--- config.mk ---
export PLATFORM = ihp-sg13g2
export DESIGN_NAME = uart_rx_fifo
export DESIGN_NICKNAME = d
export VERILOG_FILES = /design/src/rtl/uart_rx_fifo.sv
export SDC_FILE = /design/constraint.sdc
export NUM_CORES = 1
export LEC_CHECK = 0
export BUFFER_PORTS_ARGS = -buffer_cell sg13g2_buf_2
export CORE_UTILIZATION = 30
export DETAILED_ROUTE_END_ITERATION = 8
export SLEW_MARGIN = 0
export SYNTH_ARGS = -nofsm -noshare
export SYNTH_HDL_FRONTEND = slang
export SYNTH_SLANG_ARGS = --single-unit
--- constraint.sdc ---
create_clock -name ref_clk -period 1.44 [get_ports ref_clk]
set_input_delay 0 -clock ref_clk [delete_from_list [all_inputs] [get_ports ref_clk]]
set_output_delay 0 -clock ref_clk [all_outputs]
set_load 0.05 [all_outputs]
--- src/rtl/uart_rx_fifo.sv ---
// Receive-side FWFT byte FIFO behind the UART receiver with overrun and framing-error status.
// Optional line-silence detector enabled by defining UART_RX_FIFO_IDLE_EN.
module uart_rx_fifo #(
    parameter int AddrWidth   = 4,
    parameter int ErrCntWidth = 8,
    parameter int IdleCycles  = 1024
) (
    input  logic                   ref_clk,
    input  logic                   reset,
    input  logic                   clear,
    input  logic [0:7]             rx_data,
    input  logic                   rx_ready,
    input  logic                   rx_err,
    output logic [0:7]             dout,
    output logic                   dout_valid,
    input  logic                   dout_ready,
    output logic [AddrWidth:0]     count,
    output logic                   full,
    output logic                   overrun,
    output logic [ErrCntWidth-1:0] err_cnt,
    output logic                   idle
);

    localparam int Depth = 2 ** AddrWidth;
    localparam logic [AddrWidth:0] FullCount = {1'b1, {AddrWidth{1'b0}}};

    logic [0:7]           mem [Depth];
    logic [AddrWidth-1:0] wr_ptr;
    logic [AddrWidth-1:0] rd_ptr;
    logic [AddrWidth-1:0] rd_next;
    logic                 push;
    logic                 pop;

    assign dout_valid = (count != '0);
    assign full       = (count == FullCount);
    assign pop        = dout_valid & dout_ready;
    assign push       = rx_ready & (~full | pop);
    assign rd_next    = pop ? rd_ptr + 1'b1 : rd_ptr;

    always_ff @(posedge ref_clk) begin
        if (push && !clear) begin
            mem[wr_ptr] <= rx_data;
        end
    end

    always_ff @(posedge ref_clk or negedge reset) begin
        if (!reset) begin
            wr_ptr  <= '0;
            rd_ptr  <= '0;
            count   <= '0;
            overrun <= 1'b0;
            err_cnt <= '0;
            dout    <= 8'h00;
        end else if (clear) begin
            wr_ptr  <= '0;
            rd_ptr  <= '0;
            count   <= '0;
            overrun <= 1'b0;
            err_cnt <= '0;
            dout    <= 8'h00;
        end else begin
            if (push) begin
                wr_ptr <= wr_ptr + 1'b1;
            end
            rd_ptr <= rd_next;
            if (push && !pop) begin
                count <= count + 1'b1;
            end else if (pop && !push) begin
                count <= count - 1'b1;
            end
            if (rx_ready && full && !pop) begin
                overrun <= 1'b1;
            end
            if (rx_err && (err_cnt != '1)) begin
                err_cnt <= err_cnt + 1'b1;
            end
            // A write landing on the next head slot bypasses the memory so dout is never stale.
            dout <= (push && (wr_ptr == rd_next)) ? rx_data : mem[rd_next];
        end
    end

`ifdef UART_RX_FIFO_IDLE_EN
    localparam int IdleW = $clog2(IdleCycles + 1);
    localparam logic [IdleW-1:0] IdleMax = IdleW'(IdleCycles);

    logic [IdleW-1:0] idle_cnt;

    always_ff @(posedge ref_clk or negedge reset) begin
        if (!reset) begin
            idle_cnt <= '0;
        end else if (clear || push) begin
            idle_cnt <= '0;
        end else if (dout_valid && (idle_cnt != IdleMax)) begin
            idle_cnt <= idle_cnt + 1'b1;
        end
    end

    assign idle = dout_valid && (idle_cnt == IdleMax);
`else
    // Without the silence timer idle is constant low.
    assign idle = 1'b0 && (IdleCycles > 0);
`endif

endmodule

==> results_tabular.tex, run 1 <==
\begin{tabular}{lr}
\hline
Metric & Value \\
\hline
\multicolumn{2}{l}{\textbf{Status}} \\
Outcome & complete, but fails checks \\
Violated checks & max-fanout violations, negative setup slack \\
\multicolumn{2}{l}{\textbf{STA}} \\
Timing-limited maximum frequency & 647 MHz \\
Min cycle time layout & 1.55 ns \\
Total of endpoints with negative setup slack in the final report & 8 \\
Worst clock skew & 0.0132 ns \\
Total negative setup slack & -0.545 ns \\
Min setup slack post-route & -0.105 ns \\
Hold violation count in the final report & 0 \\
Relative slew slack & 89.1\% \\
Number of max-fanout violations in the final report & 1 \\
Number of pins exceeding their max-slew limit in the final report & 0 \\
Transition at the pin with the smallest max-transition slack & 0.273 ns \\
Post-route clock period utilization & 107\% \\
Setup repair after global routing missed its margin & true \\
\multicolumn{2}{l}{\textbf{Setup path}} \\
Highest cell delay on the worst timing path & 0.25 ns \\
Classification of the worst setup path & flop to flop \\
CP Cell Sequence & or4\_1 -> buf\_1 -> o21ai\_1 -> xor2\_1 -> buf\_8 -> a221oi\_1 -> a221oi\_1 -> nor3\_2 \\
Largest fanout of any net on the critical path & 5 \\
Type of origin of the critical path & flop \\
Slowest cell on the critical path & or4\_1 \\
Register-to-Register Setup Slack & -0.11 ns \\
Kind of end point of the critical path & flop \\
Required arrival time at the worst endpoint & 1.69 ns \\
Library cell appearing most often on the critical path & a221oi\_1 \\
Critical path buffers and inverters & 2 \\
Cell family with most CP delay & compound AO/OA/AOI/OAI gates \\
CP Data Arrival Time & 1.79 ns \\
\multicolumn{2}{l}{\textbf{Yosys}} \\
Number of distinct standard cells referenced by the synthesized netlist & 36 \\
Synth Area per Inst & 19.0 µm² \\
Warnings from Yosys & 1 \\
Most numerous cell in the Yosys netlist & mux2\_1 \\
Synth Flop Type & dfrbpq\_1 \\
Area of the mapped netlist & 16100 µm² \\
Proportion of netlist area held by the largest area contributor & 48.1\% \\
Area leader, netlist & dfrbpq\_1 \\
Post-synthesis cell count & 849 \\
Sequential share of the synthesized area & 48.1\% \\
Top cells by instance count after synthesis & mux2\_1 (169), dfrbpq\_1 (158), a21oi\_1 (60) \\
Leading post-synthesis cells by cell area & dfrbpq\_1 (48\%), mux2\_1 (19\%), a21oi\_1 (3.4\%), nor2b\_1 (3.0\%), nor2\_1 (2.2\%) \\
Seq cells post-synth & 158 \\
\multicolumn{2}{l}{\textbf{Job}} \\
Number of max-cap violations & 0 \\
\multicolumn{2}{l}{\textbf{Global routing}} \\
Fraction of Metal4 tracks used by global routing & 0.114\% \\
Vias in the first global route & 7219 \\
Wire length of the first global-routing pass & 51600 µm \\
Global route total overflow & 0 \\
Initial antenna violation count & 0 \\
Routing usage on Metal3 & 10.4\% \\
Total routing usage reported by global routing & 6.24\% \\
GR Layer Usage Metal2 & 14.9\% \\
Largest net degree at the start of global routing & 17 \\
GRT busiest layer & Metal2 \\
\multicolumn{2}{l}{\textbf{Cells and area}} \\
Area growth from synthesis to layout & 24.8\% \\
Diodes inserted & 0 \\
Final cell utilization of the core & 38.3\% \\
Number of nets in the final layout & 1162 \\
Fraction of layout cells with a size suffix above 1 & 16.6\% \\
Area used by multi-input combinational logic & 7460 µm² \\
Number of fill cells & 3226 \\
Flip-flop and latch area & 7750 µm² \\
\multicolumn{2}{l}{\textbf{Power and ir drop}} \\
Combinational cell fraction of total power & 19.1\% \\
Power spent charging and discharging nets & 0.00308 W \\
Sequential cell fraction of total power & 47.1\% \\
Sw Ratio & 21.6\% \\
Worst IR drop on VDD & 7.62 mV \\
Clock Power Share & 33.8\% \\
Leakage power of the design & 2160 nW \\
Power density over the cells & 707 nW/µm² \\
Total internal power & 0.0111 W \\
\multicolumn{2}{l}{\textbf{Floorplan}} \\
Area enclosed by the die boundary & 71100 µm² \\
Core Footprint & 52500 µm² \\
DIE WIDTH & 267 µm \\
Std cell rows & 60 \\
Tap cell instance count & 0 \\
Vertical extent of the die & 267 µm \\
I/O pin count & 39 \\
Starting Density & 30.7\% \\
\multicolumn{2}{l}{\textbf{CTS}} \\
Clock transition at the registers of the reported paths & 0.03 ns \\
CTS root buffer & buf\_8 \\
Clock Tree Buf Depth & 3 \\
TritonCTS buffer count & 49 \\
Clock sink count & 158 \\
CTS tree & built \\
Worst skew pair latency & 0.38 ns \\
Count of H-tree levels built during CTS & 5 \\
\multicolumn{2}{l}{\textbf{Placement}} \\
Hpwl dp & 25800 µm \\
Routability cong. & 0.469 \\
Count of buffers from port buffering & 37 \\
\multicolumn{2}{l}{\textbf{Min path}} \\
HP Class & input pin to async pin \\
\multicolumn{2}{l}{\textbf{Routing}} \\
Post-detailed-routing wire length & 33500 µm \\
First DRT Iteration DRCs & 303 \\
Number of detailed-routing iterations run before antenna repair & 5 \\
Avg Vias per Cell & 5.93 \\
Final routed wire length divided by cell count & 29.2 µm \\
Remaining antenna violation count & 0 \\
Via Count & 6819 \\
DRC & 0 \\
\hline
\end{tabular}
[final timing paths]
path                          start         end  cells past startpoint
max in group asynchronous     reset     dout[7]                      4
max reg2reg                count[3]     dout[6]                      8
min in group ref_clk         rx_err  err_cnt[0]                      4
min reg2reg                 overrun     overrun                      2
min                           reset    count[1]                      2
max                        count[3]     dout[6]                      8
[cell type report]
| type | count | area share [%] |
|---|---|---|
| Clock inverter | 2 | 0.0542 |
| Inverter | 10 | 0.280 |
| Sequential cell | 158 | 38.6 |
| Clock buffer | 50 | 7.52 |
| Timing Repair Buffer | 211 | 11.8 |
| Multi-Input combinational cell | 589 | 37.1 |
| Tie cell | 129 | 4.66 |
[cells in the final DEF (no fill, tap or decap), drive strengths merged]
cell           n
xor2           7
nor2b         55
nor4           3
and2           5
tiehi        128
mux4           8
nand3b        18
o21ai         37
nand2         43
a221oi        17
and4           3
a22oi         10
or2            1
nand3         25
nor3          25
and3           8
nor2          51
buf          248
tielo          1
dlygate4sd3   13
mux2         169
xnor2         12
inv           12
or4            3
nand2b        24
a21oi         60
a21o           1
dfrbpq       158
nand4          4
[flip-flops by register name, indices dropped and copies added, names as in the netlist]
| register | cells |
|---|---|
| mem | 128 |
| dout | 8 |
| err_cnt | 8 |
| count | 5 |
| rd_ptr | 4 |
| wr_ptr | 4 |
| overrun | 1 |
[what timing repair did]
item,in CTS,in global routing
hold endpoints to repair,50,0
setup buffers,15,1
setup endpoints to repair,82,136
gates cloned,0,0
pin swaps,19,9
gates resized for setup,23,10
hold buffers,13,0
[metrics by stage]
stage               total power [W]  instance area (µm²)  setup WS [ns]  hold slack, ns  cells
global route                 0.0147                20100         -0.178           0.136   1149
floorplan                   0.00863                17000        -0.0159          0.0970    976
detailed placement          0.00936                18100         -0.131           0.198   1074
CTS                          0.0142                20000        -0.0824           0.137   1150
global placement            0.00934                18100        -0.0836           0.192   1074
finish                       0.0142                20100         -0.105           0.184   1149
[kinds of logic (layout without fill, tap and decap cells)]
kind of cell | count (synthesis) | after routing | synth area share [%]
AOI/OAI and AO/OA | 125 | 125 | 7.75
xor gates and xnor gates | 19 | 19 | 1.71
buffers and inverters | 100 | 273 | 6.03
DFF | 158 | 158 | 48.1
muxes | 177 | 177 | 20.9
other | 2 | 129 | 0.0901
and+or+nand+nor | 268 | 268 | 15.4
[worst register-to-register path, stage by stage (launching register included)]
cell and delay, ns:
dfrbpq_2 0.19, or4_1 0.25, buf_1 0.09, o21ai_1 0.15, xor2_1 0.17, buf_8 0.13
a221oi_1 0.19, a221oi_1 0.16, nor3_2 0.10
[power groups by stage]
stage	sequential (W)	clock, W	combinational, W
2_1_floorplan	0.00685	0	0.00178
3_3_place_gp	0.00674	0	0.00259
3_5_place_dp	0.00675	0	0.00261
4_1_cts	0.00670	0.00484	0.00268
5_1_grt	0.00673	0.00507	0.00291
6_report	0.00670	0.00480	0.00271
[per-layer routing]
metal / up-vias / wire length (µm)
Metal1: 3577 / -
Metal2: 3107 / 17100
Metal5: - / 32
Metal3: 133 / 15400
Metal4: 2 / 957
(Power assumes the default switching activity.)
==> inputs of run 2 (changes only) <==
- PLACE_DENSITY_LB_ADDON: unset -> 0.25
==> results_tabular.tex, run 2 (synthesis results as in run 1) <==
\begin{tabular}{lr}
\hline
Metric & Value \\
\hline
\multicolumn{2}{l}{\textbf{Cells and area}} \\
Fraction of layout cells with a size suffix above 1 & 17.9\% \\
Diodes inserted & 0 \\
Non-filler instance count after layout & 1178 \\
Most frequent cells in the layout & mux2\_1 (169), dfrbpq\_1 (153), tiehi (128) \\
Largest registers & mem (128), dout (8), err\_cnt (8) \\
Number of nets in the final layout & 1192 \\
Flip-flop and latch area & 7750 µm² \\
Final cell utilization of the core & 39.1\% \\
Flip-flop count of the largest register, all copies and words added & 128 \\
Most frequent standard cell in the layout excluding fill and tap cells & mux2\_1 \\
Register with the highest flop count & mem \\
Number of fill cells & 3253 \\
Area growth from synthesis to layout & 27.2\% \\
Area used by multi-input combinational logic & 7490 µm² \\
\multicolumn{2}{l}{\textbf{Setup path}} \\
Library cell appearing most often on the critical path & a221oi\_1 \\
Cell family with most CP delay & compound AO/OA/AOI/OAI gates \\
Type of origin of the critical path & flop \\
Crit path launch & count[2] \\
Register-to-Register Setup Slack & -0.13 ns \\
Worst r2r src & count[2] \\
Highest cell delay on the worst timing path & 0.30 ns \\
Required arrival time at the worst endpoint & 1.68 ns \\
Slowest cell on the critical path & a221oi\_1 \\
Length in cells of the worst reg-to-reg path & 9 \\
Kind of end point of the critical path & flop \\
Classification of the worst setup path & flop to flop \\
CP Cell Sequence & buf\_1 -> nor4\_2 -> a21oi\_2 -> buf\_8 -> buf\_16 -> mux2\_1 -> a221oi\_1 -> a221oi\_1 -> nor3\_2 \\
Critical path buffers and inverters & 3 \\
Terminus of the critical flop-to-flop path & dout[2] \\
Largest fanout of any net on the critical path & 8 \\
CP Data Arrival Time & 1.81 ns \\
\multicolumn{2}{l}{\textbf{Min path}} \\
Endpoint of the worst hold path & mem[12][6] \\
Hold Path Origin & rx\_data[1] \\
Worst Hold Depth & 3 \\
HP Class & input pin to flop \\
\multicolumn{2}{l}{\textbf{Global routing}} \\
Largest net degree at the start of global routing & 17 \\
Wire length of the first global-routing pass & 52200 µm \\
Initial antenna violation count & 0 \\
Total routing usage reported by global routing & 6.42\% \\
Global route total overflow & 0 \\
Vias in the first global route & 7265 \\
\multicolumn{2}{l}{\textbf{Routing}} \\
First DRT Iteration DRCs & 318 \\
Number of detailed-routing iterations run before antenna repair & 4 \\
Metal3 wire len & 16600 µm \\
Wire length on Metal2 & 17400 µm \\
Post-detailed-routing wire length & 34700 µm \\
Remaining antenna violation count & 0 \\
Final routed wire length divided by cell count & 29.5 µm \\
DRC & 0 \\
Routed wire length on Metal4 & 668 µm \\
Avg Vias per Cell & 5.84 \\
Via Count & 6880 \\
\multicolumn{2}{l}{\textbf{Floorplan}} \\
Std cell rows & 60 \\
Core Footprint & 52500 µm² \\
Tap cell instance count & 0 \\
Vertical extent of the die & 267 µm \\
Area enclosed by the die boundary & 71100 µm² \\
Starting Density & 30.7\% \\
I/O pin count & 39 \\
DIE WIDTH & 267 µm \\
\multicolumn{2}{l}{\textbf{STA}} \\
Post-route clock period utilization & 109\% \\
Setup repair after global routing missed its margin & true \\
Number of pins exceeding their max-slew limit in the final report & 0 \\
Number of max-fanout violations in the final report & 1 \\
Min cycle time layout & 1.57 ns \\
Min setup slack post-route & -0.125 ns \\
Transition at the pin with the smallest max-transition slack & 0.333 ns \\
Relative slew slack & 86.7\% \\
Hold violation count in the final report & 0 \\
Worst clock skew & 0.0108 ns \\
Timing-limited maximum frequency & 639 MHz \\
Total of endpoints with negative setup slack in the final report & 28 \\
Total negative setup slack & -0.862 ns \\
\multicolumn{2}{l}{\textbf{CTS}} \\
CTS tree & built \\
Worst skew pair latency & 0.37 ns \\
Clock transition at the registers of the reported paths & 0.03 ns \\
CTS root buffer & buf\_8 \\
Clock Tree Buf Depth & 3 \\
Count of H-tree levels built during CTS & 5 \\
Clock sink count & 158 \\
TritonCTS buffer count & 49 \\
\multicolumn{2}{l}{\textbf{Placement}} \\
Count of placed standard cells including taps & 1099 \\
Hpwl dp & 26600 µm \\
Count of buffers from port buffering & 37 \\
Dpl ws & -0.139 ns \\
Routability cong. & 0.482 \\
\multicolumn{2}{l}{\textbf{Power and ir drop}} \\
Power density over the cells & 703 nW/µm² \\
Leakage power of the design & 2130 nW \\
Worst IR drop on VDD & 21.4 mV \\
\multicolumn{2}{l}{\textbf{Status}} \\
Violated checks & max-fanout violations, negative setup slack \\
Outcome & complete, but fails checks \\
\multicolumn{2}{l}{\textbf{Job}} \\
Number of max-cap violations & 0 \\
\hline
\end{tabular}
==> run 2: changes by cell type in the layout (fill, tap and decap cells not counted), sizes merged <==
cell and delta:
dlygate4sd3 -2, buf +31
==> run 2: layout make-up <==
| class | count | share of cell area [%] |
|---|---|---|
| Sequential cell | 158 | 37.8 |
| Timing Repair Buffer | 241 | 13.4 |
| Tie cell | 129 | 4.57 |
| Clock inverter | 2 | 0.0531 |
| Clock buffer | 49 | 7.34 |
| Inverter | 10 | 0.274 |
| Multi-Input combinational cell | 589 | 36.6 |
==> run 2: worst max-delay path by stage <==
stage / to / slack, ns / cells past startpoint
floorplan: dout[2] / -0.02 / 11
global placement: dout[4] / -0.11 / 7
detailed placement: dout[3] / -0.14 / 9
CTS: dout[1] / -0.07 / 9
global route: dout[1] / -0.17 / 9
finish: dout[2] / -0.13 / 9
==> run 2: metrics by stage <==
step / hold WS (ns) / instance area (µm²) / total power, W
2_1_floorplan: 0.0970 / 17000 / 0.00863
3_3_place_gp: 0.203 / 18300 / 0.00943
3_5_place_dp: 0.204 / 18300 / 0.00944
4_1_cts: 0.00548 / 20200 / 0.0144
5_1_grt: 0.0187 / 20500 / 0.0149
6_report: 0.0153 / 20500 / 0.0144
==> run 2: power by group <==
| group | switching, W | internal (W) |
|---|---|---|
| combinational | 0.00145 | 0.00145 |
| sequential | 0.000163 | 0.00653 |
| clock | 0.00151 | 0.00330 |
==> run 2: worst min-delay path: stages <==
cell	delay [ns]
buf_2	0.06
inv_1	0.18
o21ai_1	0.11
==> run 2: routing by layer <==
layer / vias up / share of wire [%] / GRT usage (%)
Metal5: - / 0.060 / 0
Metal4: 4 / 1.9 / 0
Metal3: 84 / 48 / 11.2
Metal2: 3153 / 50 / 14.8
Metal1: 3639 / - / -
==> run 2: repair_timing <==
action	in CTS	in global routing
setup buffers	9	10
pin swaps	9	10
setup endpoints to repair	12	135
hold endpoints to repair	50	0
hold buffers	11	0
gates resized for setup	16	38
==> inputs of run 3 (changes only) <==
- BUFFER_PORTS_ARGS: -buffer_cell sg13g2_buf_2 -> unset
- CELL_PAD_IN_SITES_DETAIL_PLACEMENT: unset -> 1
- CELL_PAD_IN_SITES_GLOBAL_PLACEMENT: unset -> 1
- DONT_BUFFER_PORTS: unset -> 1
==> results_tabular.tex, run 3 (synthesis results as in run 1) <==
\begin{tabular}{lr}
\hline
Metric & Value \\
\hline
\multicolumn{2}{l}{\textbf{Setup path}} \\
Kind of end point of the critical path & flop \\
Largest fanout of any net on the critical path & 7 \\
Required arrival time at the worst endpoint & 1.68 ns \\
Type of origin of the critical path & flop \\
Classification of the worst setup path & flop to flop \\
CP Data Arrival Time & 1.80 ns \\
\multicolumn{2}{l}{\textbf{STA}} \\
Total of endpoints with negative setup slack in the final report & 122 \\
Hold violation count in the final report & 41 \\
Number of pins exceeding their max-slew limit in the final report & 0 \\
Timing-limited maximum frequency & 640 MHz \\
Number of max-fanout violations in the final report & 2 \\
Min cycle time layout & 1.56 ns \\
Transition at the pin with the smallest max-transition slack & 0.542 ns \\
Min setup slack post-route & -0.121 ns \\
Minimum hold slack & -0.319 ns \\
Relative slew slack & 78.4\% \\
Setup repair after global routing missed its margin & true \\
Worst clock skew & 0.0111 ns \\
Post-route clock period utilization & 108\% \\
\multicolumn{2}{l}{\textbf{Power and ir drop}} \\
Leakage power of the design & 2060 nW \\
Worst IR drop on VDD & 6.13 mV \\
Power density over the cells & 706 nW/µm² \\
\multicolumn{2}{l}{\textbf{Cells and area}} \\
Diodes inserted & 0 \\
Fraction of layout cells with a size suffix above 1 & 16.1\% \\
Flip-flop and latch area & 7750 µm² \\
Register with the highest flop count & mem \\
Flip-flop count of the largest register, all copies and words added & 128 \\
Area growth from synthesis to layout & 26.1\% \\
Number of fill cells & 3535 \\
Most frequent cells in the layout & mux2\_1 (169), dfrbpq\_1 (151), tiehi (128) \\
Number of nets in the final layout & 1161 \\
Largest registers & mem (128), dout (8), err\_cnt (8) \\
Most frequent standard cell in the layout excluding fill and tap cells & mux2\_1 \\
Area used by multi-input combinational logic & 7520 µm² \\
Post-route cell area & 20300 µm² \\
\multicolumn{2}{l}{\textbf{CTS}} \\
Count of H-tree levels built during CTS & 5 \\
CTS root buffer & buf\_8 \\
Worst skew pair latency & 0.38 ns \\
Clock transition at the registers of the reported paths & 0.03 ns \\
TritonCTS buffer count & 49 \\
CTS tree & built \\
Clock sink count & 158 \\
Clock Tree Buf Depth & 3 \\
\multicolumn{2}{l}{\textbf{Floorplan}} \\
Area enclosed by the die boundary & 71100 µm² \\
DIE WIDTH & 267 µm \\
Starting Density & 30.7\% \\
Tap cell instance count & 0 \\
Std cell rows & 60 \\
Vertical extent of the die & 267 µm \\
Core Footprint & 52500 µm² \\
I/O pin count & 39 \\
\multicolumn{2}{l}{\textbf{Placement}} \\
Area after DPL & 17700 µm² \\
Routability cong. & 0.460 \\
Hpwl dp & 27200 µm \\
Count of buffers from port buffering & 0 \\
\multicolumn{2}{l}{\textbf{Global routing}} \\
Wire length of the first global-routing pass & 55800 µm \\
Vias in the first global route & 7330 \\
Global route total overflow & 0 \\
Initial antenna violation count & 0 \\
Total routing usage reported by global routing & 6.98\% \\
Largest net degree at the start of global routing & 34 \\
\multicolumn{2}{l}{\textbf{Routing}} \\
Post-detailed-routing wire length & 38700 µm \\
First DRT Iteration DRCs & 222 \\
Final routed wire length divided by cell count & 33.7 µm \\
Number of detailed-routing iterations run before antenna repair & 4 \\
Remaining antenna violation count & 0 \\
Avg Vias per Cell & 5.96 \\
Via Count & 6845 \\
DRC & 0 \\
\multicolumn{2}{l}{\textbf{Status}} \\
Violated checks & negative hold slack, max-fanout violations, negative setup slack \\
Outcome & complete, but fails checks \\
\multicolumn{2}{l}{\textbf{Min path}} \\
HP Class & input pin to flop \\
\multicolumn{2}{l}{\textbf{Job}} \\
Number of max-cap violations & 0 \\
\hline
\end{tabular}
## run 3: cell types whose count changed in the layout (fill, tap and decap cells not counted), sizes merged
| cell | delta |
|---|---|
| buf | -33 |
| dlygate4sd3 | +4 |
## run 3: timing repair
action	CTS	global route
gates resized for setup	39	46
endpoints found under the setup margin	79	143
setup buffers	19	13
endpoints found under the hold margin	187	57
pin swaps	20	18
hold buffers	14	2
## run 3: worst paths after layout
check	start	endpoint	slack, ns	cells after the start
worst max-delay path	count[1]	dout[4]	-0.12	10
worst min-delay path	clear	count[3]	-0.32	1
worst max register to register	count[1]	dout[4]	-0.12	10
worst min register to register	mem[6][6]	mem[6][6]	0.29	2
max in group asynchronous	reset	dout[4]	0.62	4
min in group asynchronous	reset	wr_ptr[2]	0.25	2
## run 3: where the power goes
part	total, W	internal [W]	switching, W
sequential	0.00683	0.00653	0.000303
combinational	0.00263	0.00134	0.00129
clock	0.00488	0.00331	0.00156
total	0.0143	0.0112	0.00316
## run 3: cell type report
class / count / area share [%]
multi-input combinational: 589 / 37.0
inverter: 10 / 0.277
clock buffer: 51 / 7.48
sequential: 158 / 38.2
timing repair buffer: 210 / 12.4
tie: 129 / 4.61
clock inverter: 2 / 0.0536
## run 3: routing by layer
layer | vias up | routed length, µm | GRT usage, %
Metal5 | - | 0 | 0
Metal4 | 0 | 556 | 0
Metal3 | 70 | 18000 | 11.8
Metal2 | 3182 | 20200 | 16.5
Metal1 | 3593 | - | -
## run 3: stage by stage
stage	setup TNS (ns)	util [%]	instances	setup slack, ns	power [W]
3_5_place_dp	-1.86	33.8	1040	-0.271	0.00922
5_1_grt	-17.83	38.7	1149	-0.201	0.0149
3_3_place_gp	-1.14	33.8	1038	-0.143	0.00920
2_1_floorplan	-0.0318	-	976	-0.0159	0.00863
6_report	-5.28	38.7	1149	-0.121	0.0143
4_1_cts	-1.06	37.9	1122	-0.0853	0.0143
## run 3: critical path, cell delays in order (launching register included)
cell and delay (ns):
dfrbpq_2 0.18, buf_2 0.08, nor4_2 0.14, a21oi_1 0.10, buf_4 0.10, buf_8 0.09, buf_1 0.13, o21ai_1 0.06
a221oi_1 0.13, a221oi_1 0.34, nor3_2 0.08
